Note: the PDK is modified. The flow below ran on IHP SG13G2 with a modified .lib file, in which the cells' delays, pin capacitances and power were randomly rescaled. The results are therefore not those of the original IHP SG13G2. The other PDK files (.lef, .gds, wire RC) are unchanged.

==> config.mk <==
export PLATFORM = ihp-sg13g2
export DESIGN_NAME = pipe_hazard_ctrl
export DESIGN_NICKNAME = d
export VERILOG_FILES = /design/src/rtl/otter_pipe_pkg.sv /design/src/rtl/hz_wait_timer.sv /design/src/rtl/pipe_hazard_ctrl.sv
export SDC_FILE = /design/constraint.sdc
export NUM_CORES = 1
export LEC_CHECK = 0
export ABC_AREA = 1
export ABC_CLOCK_PERIOD_IN_PS = 2700
export BUFFER_PORTS_ARGS = -buffer_cell sg13g2_buf_4
export CORE_MARGIN = 22
export CORE_UTILIZATION = 41
export DETAILED_ROUTE_END_ITERATION = 8
export LIB_FILES = /design/modified/sg13g2_stdcell_typ_1p20V_25C.lib
export PLACE_DENSITY_LB_ADDON = 0.05
export SYNTH_ARGS = -nofsm -noshare
export SYNTH_HDL_FRONTEND = slang
export SYNTH_HIERARCHICAL = 1
export SYNTH_SLANG_ARGS = --single-unit
==> constraint.sdc <==
create_clock -name CLK -period 2.7 [get_ports CLK]
set_input_delay 0.135 -clock CLK [delete_from_list [all_inputs] [get_ports CLK]]
set_output_delay 0.135 -clock CLK [all_outputs]
set_load 0.01 [all_outputs]
==> src/rtl/otter_pipe_pkg.sv <==
// rtl/otter_pipe_pkg.sv - shared state, control bundle and constants for the OTTER hazard sequencer
package otter_pipe_pkg;

  typedef enum logic [1:0] {
    RUN         = 2'b00,
    LOAD_BUBBLE = 2'b01,
    MEM_WAIT    = 2'b10
  } hz_state_t;

  typedef struct packed {
    logic pc_we;
    logic pc_redirect;
    logic if_id_we;
    logic id_ex_we;
    logic ex_mem_we;
    logic mem_wb_we;
    logic if_id_flush;
    logic id_ex_flush;
    logic mem_wb_flush;
  } pipe_ctrl_t;

  // Free-running pipeline: every stage advances, nothing squashed.
  localparam pipe_ctrl_t CTRL_RUN = '{
    pc_we: 1'b1, pc_redirect: 1'b0, if_id_we: 1'b1, id_ex_we: 1'b1,
    ex_mem_we: 1'b1, mem_wb_we: 1'b1,
    if_id_flush: 1'b0, id_ex_flush: 1'b0, mem_wb_flush: 1'b0
  };

  // Held in reset: nothing written, all flush inputs forced to NOP.
  localparam pipe_ctrl_t CTRL_RESET = '{
    pc_we: 1'b0, pc_redirect: 1'b0, if_id_we: 1'b0, id_ex_we: 1'b0,
    ex_mem_we: 1'b0, mem_wb_we: 1'b0,
    if_id_flush: 1'b1, id_ex_flush: 1'b1, mem_wb_flush: 1'b1
  };

endpackage

==> src/rtl/hz_wait_timer.sv <==
// rtl/hz_wait_timer.sv - saturating memory-wait counter with sticky timeout flag
module hz_wait_timer #(
  parameter int MEM_TIMEOUT = 64
) (
  input  logic i_clk,
  input  logic i_rst,
  input  logic i_count_en,
  output logic o_timeout
);

  localparam int W = (MEM_TIMEOUT > 0) ? $clog2(MEM_TIMEOUT + 1) : 1;
  localparam logic [W-1:0] LIMIT = W'(MEM_TIMEOUT);

  logic [W-1:0] r_cnt;
  logic [W-1:0] w_cnt_next;
  logic         r_timeout;

  // Saturate at the limit so a very long wait never wraps back to zero.
  always_comb begin
    w_cnt_next = (r_cnt == LIMIT) ? r_cnt : r_cnt + W'(1);
  end

  // Count stalled MEM_WAIT cycles; any cycle without a stalled wait clears the count.
  always_ff @(posedge i_clk) begin
    if (i_rst) begin
      r_cnt     <= '0;
      r_timeout <= 1'b0;
    end else if (i_count_en) begin
      r_cnt <= w_cnt_next;
      if ((MEM_TIMEOUT != 0) && (w_cnt_next == LIMIT)) begin
        r_timeout <= 1'b1;
      end
    end else begin
      r_cnt <= '0;
    end
  end

  assign o_timeout = r_timeout;

endmodule

==> src/rtl/pipe_hazard_ctrl.sv <==
// rtl/pipe_hazard_ctrl.sv - OTTER stall/flush sequencer; PIPE_PERF_CNT_EN builds the perf counters
module pipe_hazard_ctrl
  import otter_pipe_pkg::*;
#(
  parameter int MEM_TIMEOUT = 64,
  parameter int CNT_W       = 32
) (
  input  logic             CLK,
  input  logic             RST,
  input  logic             STALL_REQ,
  input  logic             BR_TAKEN,
  input  logic             DMEM_BUSY,
  output logic             PC_WE,
  output logic             PC_REDIRECT,
  output logic             IF_ID_WE,
  output logic             ID_EX_WE,
  output logic             EX_MEM_WE,
  output logic             MEM_WB_WE,
  output logic             IF_ID_FLUSH,
  output logic             ID_EX_FLUSH,
  output logic             MEM_WB_FLUSH,
  output logic [1:0]       STATE_O,
  output logic             MEM_TIMEOUT_ERR,
  output logic [CNT_W-1:0] STALL_CNT,
  output logic [CNT_W-1:0] FLUSH_CNT,
  output logic [CNT_W-1:0] WAIT_CNT
);

  hz_state_t  r_state;
  hz_state_t  w_next_state;
  pipe_ctrl_t w_ctrl;
  logic       w_wait_en;

  // State register; reset discards any pending bubble or wait.
  always_ff @(posedge CLK) begin
    if (RST) begin
      r_state <= RUN;
    end else begin
      r_state <= w_next_state;
    end
  end

  // Same-cycle decode, priority DMEM_BUSY > BR_TAKEN > STALL_REQ; the encoding 2'b11 falls through as RUN.
  always_comb begin
    w_ctrl       = CTRL_RUN;
    w_next_state = RUN;
    if (RST) begin
      w_ctrl = CTRL_RESET;
    end else if (DMEM_BUSY) begin
      // Freeze the front of the pipe; MEM/WB keeps clocking NOPs so the stalled access is not written back twice.
      w_ctrl.pc_we        = 1'b0;
      w_ctrl.if_id_we     = 1'b0;
      w_ctrl.id_ex_we     = 1'b0;
      w_ctrl.ex_mem_we    = 1'b0;
      w_ctrl.mem_wb_flush = 1'b1;
      w_next_state        = MEM_WAIT;
    end else if (BR_TAKEN) begin
      w_ctrl.pc_redirect = 1'b1;
      w_ctrl.if_id_flush = 1'b1;
      w_ctrl.id_ex_flush = 1'b1;
    end else if (STALL_REQ && (r_state != LOAD_BUBBLE)) begin
      // One bubble only: in LOAD_BUBBLE the load has reached MEM and forwarding covers it.
      w_ctrl.pc_we       = 1'b0;
      w_ctrl.if_id_we    = 1'b0;
      w_ctrl.id_ex_flush = 1'b1;
      w_next_state       = LOAD_BUBBLE;
    end
  end

  assign w_wait_en = (r_state == MEM_WAIT) && DMEM_BUSY;

  hz_wait_timer #(
    .MEM_TIMEOUT(MEM_TIMEOUT)
  ) u_wait_timer (
    .i_clk      (CLK),
    .i_rst      (RST),
    .i_count_en (w_wait_en),
    .o_timeout  (MEM_TIMEOUT_ERR)
  );

  assign PC_WE        = w_ctrl.pc_we;
  assign PC_REDIRECT  = w_ctrl.pc_redirect;
  assign IF_ID_WE     = w_ctrl.if_id_we;
  assign ID_EX_WE     = w_ctrl.id_ex_we;
  assign EX_MEM_WE    = w_ctrl.ex_mem_we;
  assign MEM_WB_WE    = w_ctrl.mem_wb_we;
  assign IF_ID_FLUSH  = w_ctrl.if_id_flush;
  assign ID_EX_FLUSH  = w_ctrl.id_ex_flush;
  assign MEM_WB_FLUSH = w_ctrl.mem_wb_flush;
  assign STATE_O      = r_state;

`ifdef PIPE_PERF_CNT_EN
  logic [CNT_W-1:0] r_stall_cnt;
  logic [CNT_W-1:0] r_flush_cnt;
  logic [CNT_W-1:0] r_wait_cnt;
  logic             w_load_use;

  // An ID/EX flush without a redirect (and outside reset) can only come from a load-use bubble.
  assign w_load_use = w_ctrl.id_ex_flush & ~w_ctrl.pc_redirect & ~RST;

  // Wrapping event counters for bubbles, redirects and busy memory cycles.
  always_ff @(posedge CLK) begin
    if (RST) begin
      r_stall_cnt <= '0;
      r_flush_cnt <= '0;
      r_wait_cnt  <= '0;
    end else begin
      if (w_load_use)         r_stall_cnt <= r_stall_cnt + CNT_W'(1);
      if (w_ctrl.pc_redirect) r_flush_cnt <= r_flush_cnt + CNT_W'(1);
      if (DMEM_BUSY)          r_wait_cnt  <= r_wait_cnt + CNT_W'(1);
    end
  end

  assign STALL_CNT = r_stall_cnt;
  assign FLUSH_CNT = r_flush_cnt;
  assign WAIT_CNT  = r_wait_cnt;
`else
  assign STALL_CNT = '0;
  assign FLUSH_CNT = '0;
  assign WAIT_CNT  = '0;
`endif

endmodule

==> ihp-sg13g2_excerpts/config.mk <==
# From ihp-sg13g2/config.mk (excerpt)
# The design's config.mk overrides what is set with ?=.
export DONT_USE_CELLS += \
sg13g2_lgcp_1 \
sg13g2_sighold \
sg13g2_slgcp_1 \
sg13g2_dfrbp_2
export MIN_ROUTING_LAYER    ?= Metal2
export MAX_ROUTING_LAYER    ?= Metal5
==> ihp-sg13g2_excerpts/tech.lef <==
# From ihp-sg13g2/lef/sg13g2_tech.lef (excerpt)
LAYER Metal1
  TYPE ROUTING ;
  DIRECTION HORIZONTAL ;
  PITCH 0.42 ;
  WIDTH 0.16 ;
END Metal1
LAYER Metal2
  TYPE ROUTING ;
  DIRECTION VERTICAL ;
  PITCH 0.48 ;
  WIDTH 0.20 ;
END Metal2
LAYER Metal3
  TYPE ROUTING ;
  DIRECTION HORIZONTAL ;
  PITCH 0.42 ;
  WIDTH 0.20 ;
END Metal3
LAYER Metal4
  TYPE ROUTING ;
  DIRECTION VERTICAL ;
  PITCH 0.48 ;
  WIDTH 0.20 ;
END Metal4
LAYER Metal5
  TYPE ROUTING ;
  DIRECTION HORIZONTAL ;
  PITCH 0.42 ;
  WIDTH 0.20 ;
END Metal5
# From ihp-sg13g2/lef/sg13g2_stdcell.lef (excerpt)
SITE CoreSite
  CLASS CORE ;
  SIZE 0.48 BY 3.78 ;
END CoreSite
==> ihp-sg13g2_excerpts/setRC.tcl <==
# From ihp-sg13g2/setRC.tcl (excerpt)
# Resistance in kohm and capacitance in pF, per um of wire. Final timing uses extracted values instead.
set_layer_rc -layer Metal2 -resistance 2.53519E-03 -capacitance 1.69121E-04
set_layer_rc -layer Metal3 -resistance 1.54329E-03 -capacitance 1.82832E-04
set_layer_rc -layer Metal4 -resistance 6.31424E-04 -capacitance 1.66454E-04
set_layer_rc -layer Metal5 -resistance 6.84051E-04 -capacitance 8.57431E-05
set_wire_rc -signal -resistance 2.07259E-03 -capacitance 1.73072E-04
set_wire_rc -clock -resistance 2.48603E-03 -capacitance 1.44812E-04
==> ihp-sg13g2_excerpts/modified/cells.lib <==
/* modified .lib (not the original values) */
/* Excerpt of the modified library that the flow read. Cells: for some kinds of gate, the type with
   the most total area after synthesis of run 1. Some cells of the worst setup path after synthesis
   of run 1 are included. Delay tables are given for some arcs of that path, cut to the rows and
   columns near its slews and loads. Further tables are examples, with their first few index points
   only. Everything else is left out. */
/* /design/modified/sg13g2_stdcell_typ_1p20V_25C.lib (modified) */
library (sg13g2_stdcell_typ_1p20V_25C) {
  delay_model : table_lookup;
  capacitive_load_unit (1,pf);
  leakage_power_unit : "1pW";
  time_unit : "1ns";
  voltage_unit : "1V";
  input_threshold_pct_fall : 50;
  input_threshold_pct_rise : 50;
  nom_voltage : 1.2;
  output_threshold_pct_fall : 50;
  output_threshold_pct_rise : 50;
  slew_lower_threshold_pct_fall : 20;
  slew_lower_threshold_pct_rise : 20;
  slew_upper_threshold_pct_fall : 80;
  slew_upper_threshold_pct_rise : 80;
  power_lut_template (POWER_7x7ds1) {
    variable_1 : input_transition_time;
    variable_2 : total_output_net_capacitance;
  }
  lu_table_template (TIMING_DELAY_7x7ds1) {
    variable_1 : input_net_transition;
    variable_2 : total_output_net_capacitance;
  }
  power_lut_template (passive_POWER_7x1ds1) {
    variable_1 : input_transition_time;
  }
  cell (sg13g2_a21oi_1) {
    area : 9.072;
    cell_leakage_power : 87.0025;
    pin (Y) {
      direction : "output";
      function : "!((A1*A2)+B1)";
      timing () {
        related_pin : "A1";
        timing_sense : negative_unate;
        timing_type : combinational;
        cell_rise (TIMING_DELAY_7x7ds1) {
          index_1 ("0.0186, 0.0966");
          index_2 ("0.001, 0.0234");
          values ( \
            "0.0492557, 0.187638", \
            "0.0762802, 0.22172" \
          );
        }
      }
      timing () {
        related_pin : "A2";
        timing_sense : negative_unate;
        timing_type : combinational;
        cell_rise (TIMING_DELAY_7x7ds1) {
          index_1 ("0.0966, 0.174");
          index_2 ("0.001, 0.0234");
          values ( \
            "0.0872807, 0.230619", \
            "0.105143, 0.25985" \
          );
        }
      }
    }
    pin (A1) {
      direction : "input";
      capacitance : 0.00277281;
    }
    pin (A2) {
      direction : "input";
      capacitance : 0.00280553;
    }
    pin (B1) {
      direction : "input";
      capacitance : 0.00264803;
    }
  }
  cell (sg13g2_buf_1) {
    area : 7.2576;
    cell_leakage_power : 94.8726;
    pin (X) {
      direction : "output";
      function : "A";
      timing () {
        related_pin : "A";
        timing_sense : positive_unate;
        timing_type : combinational;
        cell_rise (TIMING_DELAY_7x7ds1) {
          index_1 ("0.0186, 0.0966, 0.174");
          index_2 ("0.001, 0.0234");
          values ( \
            "0.0656052, 0.152216", \
            "0.109526, 0.196981", \
            "0.137, 0.225428" \
          );
        }
      }
      internal_power () {
        related_pin : "A";
        rise_power (POWER_7x7ds1) {
          index_1 ("0.0186, 0.0966");
          index_2 ("0.001, 0.0234, 0.039");
          values ( \
            "0.0068573, 0.0073493, 0.00733667", \
            "0.00653166, 0.00693493, 0.00702709" \
          );
        }
      }
    }
    pin (A) {
      direction : "input";
      capacitance : 0.00212759;
    }
  }
  cell (sg13g2_dfrbpq_1) {
    area : 48.9888;
    cell_leakage_power : 270.573;
    pin (Q) {
      direction : "output";
      function : "IQ";
      timing () {
        related_pin : "CLK";
        timing_sense : non_unate;
        timing_type : rising_edge;
        cell_rise (TIMING_DELAY_7x7ds1) {
          index_1 ("0.0186, 0.0966");
          index_2 ("0.001, 0.0234");
          values ( \
            "0.2204, 0.312394", \
            "0.273375, 0.36618" \
          );
        }
      }
    }
    pin (CLK) {
      direction : "input";
      capacitance : 0.00224344;
      internal_power () {
        rise_power (passive_POWER_7x1ds1) {
          index_1 ("0.0186, 0.0966, 0.174");
          values ( \
            "0.0143608, 0.0138587, 0.013893" \
          );
        }
      }
    }
    pin (D) {
      direction : "input";
      capacitance : 0.00114989;
    }
    pin (RESET_B) {
      direction : "input";
      capacitance : 0.00412019;
    }
    ff (IQ,IQN) {
      clear : "RESET_B'";
      clocked_on : "CLK";
      next_state : "D";
    }
  }
  cell (sg13g2_inv_1) {
    area : 5.4432;
    cell_leakage_power : 50.4026;
    pin (Y) {
      direction : "output";
      function : "!(A)";
      timing () {
        related_pin : "A";
        timing_sense : negative_unate;
        timing_type : combinational;
        cell_rise (TIMING_DELAY_7x7ds1) {
          index_1 ("0.0186, 0.0966");
          index_2 ("0.001, 0.0234, 0.039");
          values ( \
            "0.0370165, 0.152814, 0.230647", \
            "0.0717001, 0.229282, 0.310216" \
          );
        }
      }
    }
    pin (A) {
      direction : "input";
      capacitance : 0.00235131;
    }
  }
  cell (sg13g2_nand2_1) {
    area : 7.2576;
    cell_leakage_power : 31.6858;
    pin (Y) {
      direction : "output";
      function : "!(A*B)";
      internal_power () {
        related_pin : "B";
        rise_power (POWER_7x7ds1) {
          index_1 ("0.0186, 0.0966");
          index_2 ("0.001, 0.0234, 0.039");
          values ( \
            "0.00212915, 0.00229019, 0.00226325", \
            "0.00196264, 0.0021416, 0.00214727" \
          );
        }
      }
    }
    pin (A) {
      direction : "input";
      capacitance : 0.00251076;
    }
    pin (B) {
      direction : "input";
      capacitance : 0.00259096;
    }
  }
  cell (sg13g2_nand3_1) {
    area : 9.072;
    pin (Y) {
      direction : "output";
      function : "!(A*B*C)";
      timing () {
        related_pin : "A";
        timing_sense : negative_unate;
        timing_type : combinational;
        cell_fall (TIMING_DELAY_7x7ds1) {
          index_1 ("0.0186, 0.0966, 0.174");
          index_2 ("0.001, 0.0234, 0.039");
          values ( \
            "0.0513976, 0.210884, 0.319768", \
            "0.0812221, 0.253985, 0.363489", \
            "0.100191, 0.295225, 0.406896" \
          );
        }
      }
      timing () {
        related_pin : "B";
        timing_sense : negative_unate;
        timing_type : combinational;
        cell_fall (TIMING_DELAY_7x7ds1) {
          index_1 ("0.0966, 0.174, 0.3294");
          index_2 ("0.001, 0.0234, 0.039");
          values ( \
            "0.0927821, 0.260986, 0.370346", \
            "0.112831, 0.297895, 0.409164", \
            "0.139864, 0.360977, 0.480885" \
          );
        }
      }
      timing () {
        related_pin : "C";
        timing_sense : negative_unate;
        timing_type : combinational;
        cell_fall (TIMING_DELAY_7x7ds1) {
          index_1 ("0.0186, 0.0966");
          index_2 ("0.001, 0.0234, 0.039");
          values ( \
            "0.0668668, 0.22524, 0.333968", \
            "0.0969847, 0.261803, 0.371113" \
          );
        }
      }
    }
    pin (A) {
      direction : "input";
      capacitance : 0.0025054;
    }
    pin (B) {
      direction : "input";
      capacitance : 0.00261826;
    }
    pin (C) {
      direction : "input";
      capacitance : 0.00259188;
    }
  }
  cell (sg13g2_nor2_1) {
    area : 7.2576;
    cell_leakage_power : 48.0956;
    pin (Y) {
      direction : "output";
      function : "!(A+B)";
    }
    pin (A) {
      direction : "input";
      capacitance : 0.00304068;
    }
    pin (B) {
      direction : "input";
      capacitance : 0.00291906;
    }
  }
  cell (sg13g2_nor2_2) {
    area : 10.8864;
    pin (Y) {
      direction : "output";
      function : "!(A+B)";
      timing () {
        related_pin : "B";
        timing_sense : negative_unate;
        timing_type : combinational;
        cell_rise (TIMING_DELAY_7x7ds1) {
          index_1 ("0.0186, 0.0966");
          index_2 ("0.001, 0.0234, 0.039");
          values ( \
            "0.0350988, 0.112228, 0.163822", \
            "0.0582909, 0.150563, 0.203315" \
          );
        }
      }
    }
    pin (A) {
      direction : "input";
      capacitance : 0.00580332;
    }
    pin (B) {
      direction : "input";
      capacitance : 0.00560432;
    }
  }
  cell (sg13g2_tiehi) {
    area : 7.2576;
    cell_leakage_power : 34.259;
    pin (L_HI) {
      direction : "output";
      function : "1";
    }
  }
  cell (sg13g2_xnor2_1) {
    area : 14.5152;
    cell_leakage_power : 155.814;
    pin (Y) {
      direction : "output";
      function : "!(A^B)";
      timing () {
        related_pin : "A";
        timing_sense : non_unate;
        timing_type : combinational;
        cell_rise (TIMING_DELAY_7x7ds1) {
          index_1 ("0.0186, 0.0966, 0.174");
          index_2 ("0.001, 0.0234");
          values ( \
            "0.0728908, 0.249796", \
            "0.109797, 0.292901", \
            "0.132723, 0.330132" \
          );
        }
      }
    }
    pin (A) {
      direction : "input";
      capacitance : 0.00539692;
    }
    pin (B) {
      direction : "input";
      capacitance : 0.00488478;
    }
  }
}
# results with the modified .lib
== After elaboration in Yosys (flattened, before gate mapping) ==
Cells that the tools add are included.

* Register bits: 10
* Output and inout port bits: 108
* Word-level logic and storage cells: 32

* Add/subtract/negate cells: 1
* Equality and inequality tests: 4
* Multiplexer cells: 17
* Bitwise operators: 1
* Reduce and logical (&&, ||, !) cells: 5

{| class="wikitable"
|+ Operators by type and width
! kind !! number
|-
| == test 7 bit (second input constant) || 2
|-
| 2-to-1 mux 1 bit || 11
|-
| adder 7 x 1 -> 7 bit (second input constant) || 1
|-
| 2-to-1 mux 7 bit || 1
|-
| 2-to-1 mux 2 bit || 3
|-
| 2-to-1 mux 5 bit || 1
|-
| 2-to-1 mux 3 bit || 1
|-
| OR reduction 3 bit || 1
|-
| == test 2 bit (second input constant) || 1
|-
| logical AND 1 bit || 2
|-
| inequality test 2 x 1 -> 1 bit (second input constant) || 1
|-
| AND reduction 2 bit || 1
|-
| OR reduction 2 bit || 1
|-
| NOT 1 bit || 1
|}

== Longest topological paths before layout ==
Gate-level depths: netlist of run 1.

* Depth in word-level cells: 6
* Depth in mapped cells: 8
* Mapped depth without buffers: 8

== Hierarchy ==
Netlist of run 1, hierarchy kept.

{| class="wikitable"
|+ By module, submodules not included
! module !! times used !! cells each !! area each (µm²) !! seq. area each (µm²)
|-
| pipe_hazard_ctrl || 1 || 121 || 1001.5 || 98.0
|-
| hz_wait_timer || 1 || 53 || 767.5 || 391.9
|}

== Worst setup path after synthesis of run 1 ==
No wires, ideal clock.

* Path kind: reg2reg
* From: register u_wait_timer.r_cnt[1]
* To: register u_wait_timer.r_timeout, in the netlist u_wait_timer/o_timeout
* Library setup time: 173 ps
* Arrival: 905 ps
* Slack: 1622 ps
* Cell stages (with the launch flop): 7
* Clock period less this slack: 1078 ps
* Cells stage by stage: dfrbpq_1 nand3_1 nor2_2 nand3_1 a21oi_1 nand3_1 a21oi_1

* Longest elaborated chain between the ends: 4

{| class="wikitable"
|+ RTL lines
! what !! line !! text
|-
| from (decl) || hz_wait_timer.sv:14 || <nowiki>logic [W-1:0] r_cnt;</nowiki>
|-
| from (signal assigned) || hz_wait_timer.sv:29 || <nowiki>r_cnt <= w_cnt_next;</nowiki>
|-
| adder 7 x 1 -> 7 bit / == test 7 bit (equally long branches) || hz_wait_timer.sv:20 || <nowiki>w_cnt_next = (r_cnt == LIMIT) ? r_cnt : r_cnt + W'(1);</nowiki>
|-
| 2-to-1 mux 7 bit (*) || hz_wait_timer.sv:20 ||
|-
| == test 7 bit (*) || hz_wait_timer.sv:30 || <nowiki>if ((MEM_TIMEOUT != 0) && (w_cnt_next == LIMIT)) begin</nowiki>
|-
| AND reduction 2 bit (no line) (*) || -- ||
|-
| to (signal assigned) || hz_wait_timer.sv:27 || <nowiki>r_timeout <= 1'b0;</nowiki>
|-
| to (signal assigned) || hz_wait_timer.sv:31 || <nowiki>r_timeout <= 1'b1;</nowiki>
|-
| to (decl) || hz_wait_timer.sv:16 || <nowiki>logic r_timeout;</nowiki>
|}

Mark *: on every way between the ends. The rest lies on a longest branch, timed or not.
A chain may end at the register's enable or synchronous reset.

== Worst setup path in the final report of run 1 ==
Ends and elaborated chain as after synthesis.

== Use of the excerpt's cells after synthesis of run 1 ==
{| class="wikitable"
|+ Cells by type
! cell !! number !! area (µm²)
|-
| buf_1 || 98 || 711.2
|-
| dfrbpq_1 || 10 || 489.9
|-
| nand2_1 || 13 || 94.3
|-
| nor2_1 || 11 || 79.8
|-
| a21oi_1 || 7 || 63.5
|-
| inv_1 || 10 || 54.4
|-
| nand3_1 || 6 || 54.4
|-
| tiehi || 2 || 14.5
|-
| xnor2_1 || 1 || 14.5
|-
| nor2_2 || 1 || 10.9
|-
| types not in the excerpt (10) || 15 || 181.4
|-
| total || 174 || 1769.0
|}

== Worst setup path after synthesis of run 1, arc by arc ==
No wires, ideal clock.

* Path kind: reg2reg
* Clock arrival at the launching flip-flop: 0.0000 ns

{| class="wikitable"
|+ Arc by arc
! cell !! timing arc !! transitions !! input transition (ns) !! output load (pF) !! cell delay (ns)
|-
| dfrbpq_1 || CLK to Q || rise to rise || 0.0000 || 0.0158 || 0.2684
|-
| nand3_1 || B to Y || rise to fall || 0.1043 || 0.0055 || 0.1286
|-
| nor2_2 || B to Y || fall to rise || 0.0960 || 0.0136 || 0.1101
|-
| nand3_1 || A to Y || rise to fall || 0.0954 || 0.0077 || 0.1326
|-
| a21oi_1 || A2 to Y || fall to rise || 0.1144 || 0.0027 || 0.1025
|-
| nand3_1 || C to Y || rise to fall || 0.0611 || 0.0028 || 0.0963
|-
| a21oi_1 || A1 to Y || fall to rise || 0.0662 || 0.0011 || 0.0666
|}

* Arrival: 0.9051 ns
* Data required time: 2.5270 ns
* Slack: 1.6218 ns

# results with the modified .lib
==> impl_metrics.csv, run 1 <==
group,metric,value,unit
drt,wl_per_cell,21.8,µm
timing,tns,0,ps
drt,wl_metal4,0,µm
logic_synthesis,syn_area_per_cell,10.2,µm²
worst_setup_path,worstPathArrival,1260,ps
drt,detail_route.iter0.violations,31,
finish,final_nets,205,
logic_synthesis,synth_commonest_cells,"buf_1 (98), nand2_1 (13), nor2_1 (11)",
global_routing,first_global_vias,726,
timing,timing.final.crit_share,45.0,%
power_and_ir_drop,leakage,81.3,nW
logic_synthesis,yosys_warnings,4,
global_routing,grt_max_degree,8,
floorplanning,rows,17,
placement,hpwl,4030,µm
worst_setup_path,cp.required,2740,ps
hold_path,min_path_type,"in -> reg",
logic_synthesis,synth_cells,174,
worst_setup_path,start_kind,"flip-flop",
drt,vias_per_cell,3.24,
timing,finalCriticalPeriod,1210,ps
clocking,clock_path_buffers,2,
drt,metal3_length,2040,µm
timing,grt_setup_unrepaired,"false",
logic_synthesis,synthFlopType,"dfrbpq_1",
placement,dp_cells,195,
timing,max_freq,824,MHz
drt,wirelength,4320,µm
clocking,cts_made_buffers,3,
logic_synthesis,synth.top_cells.by_area,"buf_1 (40%), dfrbpq_1 (28%), nand2_1 (5.3%), nor2_1 (4.5%), a21oi_1 (3.6%)",
logic_synthesis,ys_seq_elements,10,
finish,instances_no_fill,198,
floorplanning,taps,0,
logic_synthesis,yosysSeqAreaShare,27.7,%
placement,gp_routability_congestion,0.583,
logic_synthesis,synth_area,1770,µm²
clocking,cts.clk_slew.worst_paths,70,ps
floorplanning,dieHeight,110,µm
clocking,clock-sinks,10,
finish,fill_cells,272,
logic_synthesis,synthMostInstantiatedCell,"buf_1",
timing,slew_headroom,91.3,%
global_routing,grt_pass1_wl,6030,µm
worst_setup_path,worstPathMaxFanout,5,
logic_synthesis,yosys.area.top_type,"buf_1",
clocking,cts_max_level,1,
floorplanning,die_area,12000,µm²
logic_synthesis,yosysUniqueCellTypes,20,
run,cap_violations,0,
logic_synthesis,netlist.area_leader.share,40.2,%
finish,antenna_cells,0,
global_routing,grt.overflow.total,0,
timing,hold_viol_final,0,
clocking,cts_root_buf,"buf_2",
global_routing,globalRouteTotalUtil,4.90,%
worst_setup_path,critPathKind,"reg -> reg",
clocking,cts-hold-fix-buffers,0,
clocking,cts_setup_buffers,0,
drt,ant_nets,0,
clocking,clock_latency,210,ps
clocking,cts_tree,"built",
finish,areaGrowthSynthToFinish,16.7,%
placement,port_buffers,16,
drt,wl_metal2,2290,µm
worst_setup_path,cp-end-kind,"flip-flop",
power_and_ir_drop,ir_drop,1.31,mV
outcome,status,"completed",
clocking,cts_resized,0,
timing,finClkSkew,2.19,ps
floorplanning,start_util,42.2,%
drt,drc,0,
drt,vias,642,
floorplanning,io_pins,113,
timing,drv_fanout,0,
drt,first_pass_iters,4,
finish,drive_gt1_share,14.6,%
floorplanning,dieWidth,110,µm
power_and_ir_drop,power_density,181,nW/µm²
floorplanning,coreArea,4190,µm²
timing,maxSlewViolCount,0,
timing,worstMarginPinSlew,219,ps
timing,setup_viol,0,
global_routing,antenna_found_initial,0,
-- critical path, cell delays in order, from the launching register on --
cell	delay, ps
dfrbpq_1	330
nand3_1	140
nor2_2	130
nand3_1	150
a21oi_1	110
nand3_1	110
a21oi_1	80
-- cell usage in the layout, fill, tap and decap left out --
cell type / count
nand2_1: 13
nand4_1: 1
a21oi_1: 7
tielo: 96
nand2b_1: 1
inv_8: 2
tiehi: 10
xor2_1: 1
xnor2_1: 1
nor2b_2: 2
nor2_1: 11
dfrbpq_1: 10
nor3_1: 2
buf_2: 3
nand2_2: 3
inv_4: 1
buf_4: 16
nand3_1: 6
nor2_2: 1
inv_1: 10
nor3_2: 1
-- kinds of logic after synthesis --
logic type,Yosys count,synth area share [%]
AND/OR/NAND/NOR,41,19.9
XOR/XNOR,2,1.64
buffers and inverters,111,45.9
flip-flops,10,27.7
other,3,1.23
AO/OA/AOI/OAI,7,3.59
-- sequential cells by signal (all words and copies together), names as in the netlist --
signal,flops
STATE_O,2
u_wait_timer/o_timeout,1
u_wait_timer/r_cnt,7
-- final cells by class --
type | instances | area, µm² | share of cell area (%)
repair buffers | 16 | 232 | 11.2
inverters | 13 | 102 | 4.92
clock buffers | 3 | 27.2 | 1.32
multi-input cells | 50 | 445 | 21.5
flip-flops and latches | 10 | 490 | 23.7
tie cells | 106 | 769 | 37.3
-- worst paths after layout --
kind / from / to / slack, ps / cells past startpoint
min reg2reg: u_wait_timer/o_timeout$_SDFFE_PP0P_ / u_wait_timer/o_timeout$_SDFFE_PP0P_ / 440 / 2
max: u_wait_timer/r_cnt[1]$_SDFF_PP0_ / u_wait_timer/o_timeout$_SDFFE_PP0P_ / 1490 / 6
min: RST / u_wait_timer/o_timeout$_SDFFE_PP0P_ / 130 / 2
max reg2reg: u_wait_timer/r_cnt[1]$_SDFF_PP0_ / u_wait_timer/o_timeout$_SDFFE_PP0P_ / 1490 / 6
-- per-stage QoR --
step | area, µm² | setup slack (ps) | power, W | hold WS (ps) | utilization [%]
6_report | 2060 | 1490 | 0.000374 | 128 | 49.2
5_1_grt | 2060 | 1350 | 0.000391 | 116 | 49.2
4_1_cts | 2060 | 1480 | 0.000370 | 119 | 49.2
3_5_place_dp | 2040 | 1510 | 0.000320 | 356 | 48.6
3_3_place_gp | 2040 | 1540 | 0.000320 | 357 | 48.6
2_1_floorplan | 2520 | 1620 | 0.000334 | 202 | -
-- where the power goes --
| part | internal [W] | switching (W) |
|---|---|---|
| clock | 0.0000263 | 0.0000255 |
| sequential | 0.000260 | 0.000000710 |
| combinational | 0.0000159 | 0.0000458 |
-- routing by layer --
metal   global-route usage [%]  vias up  part of all wire (%)
Metal1                       -      380                     -
Metal2                    12.2      262                    53
Metal3                    7.91        0                    47
Metal4                       0        0                     0
Metal5                       0        -                     0
Note: power is estimated with default switching activity, not from simulation.
==> inputs of run 2 (changes only) <==
- ABC_CLOCK_PERIOD_IN_PS: 2700 -> 1000
- CORE_UTILIZATION: 41 -> 35
- clock period: 2.7 -> 1 ns (I/O delays scaled with it)
# results with the modified .lib
==> impl_metrics.csv, run 2 (same netlist as run 1, synthesis figures left out) <==
group,metric,value,unit
hold_path,min_path_type,"in -> reg",
floorplanning,coreArea,4800,µm²
finish,antenna_cells,0,
worst_setup_path,rrSetupSlack,-180,ps
worst_setup_path,crit_family,"simple AND/OR/NAND/NOR gates",
finish,instances_no_fill,224,
finish,final_util,50.1,%
finish,layout_common_cells,"tielo (96), buf_1 (20), buf_4 (16)",
finish,top_register,"u_wait_timer/r_cnt",
finish,final_nets,230,
placement,port_buffers,16,
global_routing,grt_busiest_layer,"Metal2",
floorplanning,rows,18,
floorplanning,die_area,13200,µm²
power_and_ir_drop,p_total,0.00114,W
clocking,cts_made_buffers,3,
worst_setup_path,crit_chain,"nand3_1 > nor2_2 > buf_2 > nor2_1 > a21oi_2 > nand3_1 > a21oi_2",
finish,areaGrowthSynthToFinish,35.9,%
floorplanning,dieWidth,115,µm
drt,detail_route.iter0.violations,45,
finish,final_common_cell,"tielo",
worst_setup_path,cp_slowest_cell,"dfrbpq_2",
placement,dp_cells,214,
finish,final_area,2400,µm²
drt,wirelength,5010,µm
worst_setup_path,slowest_delay,300,ps
worst_setup_path,r2r_end,"u_wait_timer/o_timeout$_SDFFE_PP0P_",
floorplanning,dieHeight,115,µm
worst_setup_path,reg2reg_from,"u_wait_timer/r_cnt[0]$_SDFF_PP0_",
run,cap_violations,0,
drt,first_pass_iters,4,
global_routing,grt_pass1_wl,6440,µm
power_and_ir_drop,ir_drop,4.29,mV
worst_setup_path,cp-end-kind,"flip-flop",
placement,hpwl,4390,µm
timing,maxSlewViolCount,0,
drt,vias,728,
drt,drc,0,
worst_setup_path,r2r_cells,7,
worst_setup_path,critPathKind,"reg -> reg",
worst_setup_path,worstPathMaxFanout,4,
clocking,clock_path_buffers,2,
worst_setup_path,worstPathArrival,1240,ps
placement,place_area,2190,µm²
worst_setup_path,start_kind,"flip-flop",
floorplanning,io_pins,113,
timing,timing.final.crit_share,118,%
drt,ant_nets,0,
worst_setup_path,critPathBufInv,1,
timing,grt_setup_unrepaired,"true",
clocking,clock_latency,230,ps
global_routing,grtUsagemetal4,0,%
drt,vias_per_cell,3.25,
finish,drive_gt1_share,25.4,%
timing,worstMarginPinSlew,155,ps
placement,gp_routability_congestion,0.598,
clocking,clock-sinks,10,
global_routing,grt_max_degree,7,
clocking,cts_root_buf,"buf_4",
outcome,status,"complete, but fails checks",
timing,setup_viol,8,
timing,max_freq,847,MHz
power_and_ir_drop,leakage,95.3,nW
global_routing,antenna_found_initial,0,
worst_setup_path,cp.required,1060,ps
global_routing,use_metal2,13.0,%
timing,finClkSkew,2.96,ps
timing,finalCriticalPeriod,1180,ps
global_routing,first_global_vias,768,
power_and_ir_drop,power_density,473,nW/µm²
timing,hold_viol_final,0,
clocking,cts.clk_slew.worst_paths,60,ps
timing,slew_headroom,93.8,%
floorplanning,start_util,36.8,%
timing,setup_ws,-180,ps
finish,largest_reg_flops,7,
hold_path,min_from,"RST",
hold_path,min_path_cells,2,
drt,wl_per_cell,22.4,µm
outcome,violations,"setup timing",
clocking,cts_max_level,1,
timing,drv_fanout,0,
hold_path,whs_endpoint,"u_wait_timer/o_timeout$_SDFFE_PP0P_",
global_routing,globalRouteTotalUtil,4.93,%
global_routing,grt.overflow.total,0,
global_routing,use_metal3,7.46,%
floorplanning,taps,0,
clocking,cts_tree,"built",
==> run 2: timing repair <==
item,in CTS,in global routing
resized for setup,13,12
pin swaps,7,9
setup buffers,6,3
hold buffers,0,0
endpoints found under the setup margin,9,12
==> run 2: layout make-up <==
type,count,area [µm²]
clock buffers,4,50.8
fillers,310,2400
inverters,13,107
multi-input cells,50,515
flip-flops and latches,10,495
repair buffers,41,466
tie cells,106,769
==> run 2: power breakdown <==
group          total [W]  internal [W]  switching (W)
clock           0.000235      0.000145      0.0000901
sequential      0.000708      0.000706     0.00000181
combinational   0.000194     0.0000596       0.000134
==> run 2: routing by layer <==
layer   vias up  wire [µm]
Metal1      433          -
Metal2      286       2800
Metal3        9       2170
Metal4        0         34
Metal5        -          0
==> run 2: how the worst max path moves through the flow <==
stage | start | endpoint | slack [ps] | cells past startpoint
after detailed placement | u_wait_timer/r_cnt[0]$_SDFF_PP0_ | u_wait_timer/o_timeout$_SDFFE_PP0P_ | -170 | 6
after CTS | u_wait_timer/r_cnt[1]$_SDFF_PP0_ | u_wait_timer/o_timeout$_SDFFE_PP0P_ | -160 | 6
after global routing | u_wait_timer/r_cnt[0]$_SDFF_PP0_ | u_wait_timer/o_timeout$_SDFFE_PP0P_ | -280 | 6
after floorplan | u_wait_timer/r_cnt[0]$_SDFF_PP0_ | u_wait_timer/o_timeout$_SDFFE_PP0P_ | -30 | 6
after global placement | u_wait_timer/r_cnt[2]$_SDFF_PP0_ | u_wait_timer/o_timeout$_SDFFE_PP0P_ | -130 | 6
final | u_wait_timer/r_cnt[0]$_SDFF_PP0_ | u_wait_timer/o_timeout$_SDFFE_PP0P_ | -180 | 7
==> run 2: metrics by stage <==
| step | hold slack, ps | setup TNS [ps] | setup slack (ps) |
|---|---|---|---|
| floorplan | 117 | -26.1 | -26.1 |
| global placement | 269 | -317 | -134 |
| detailed placement | 280 | -381 | -172 |
| CTS | 32.0 | -606 | -163 |
| global route | 14.9 | -1300 | -278 |
| finish | 29.0 | -544 | -180 |
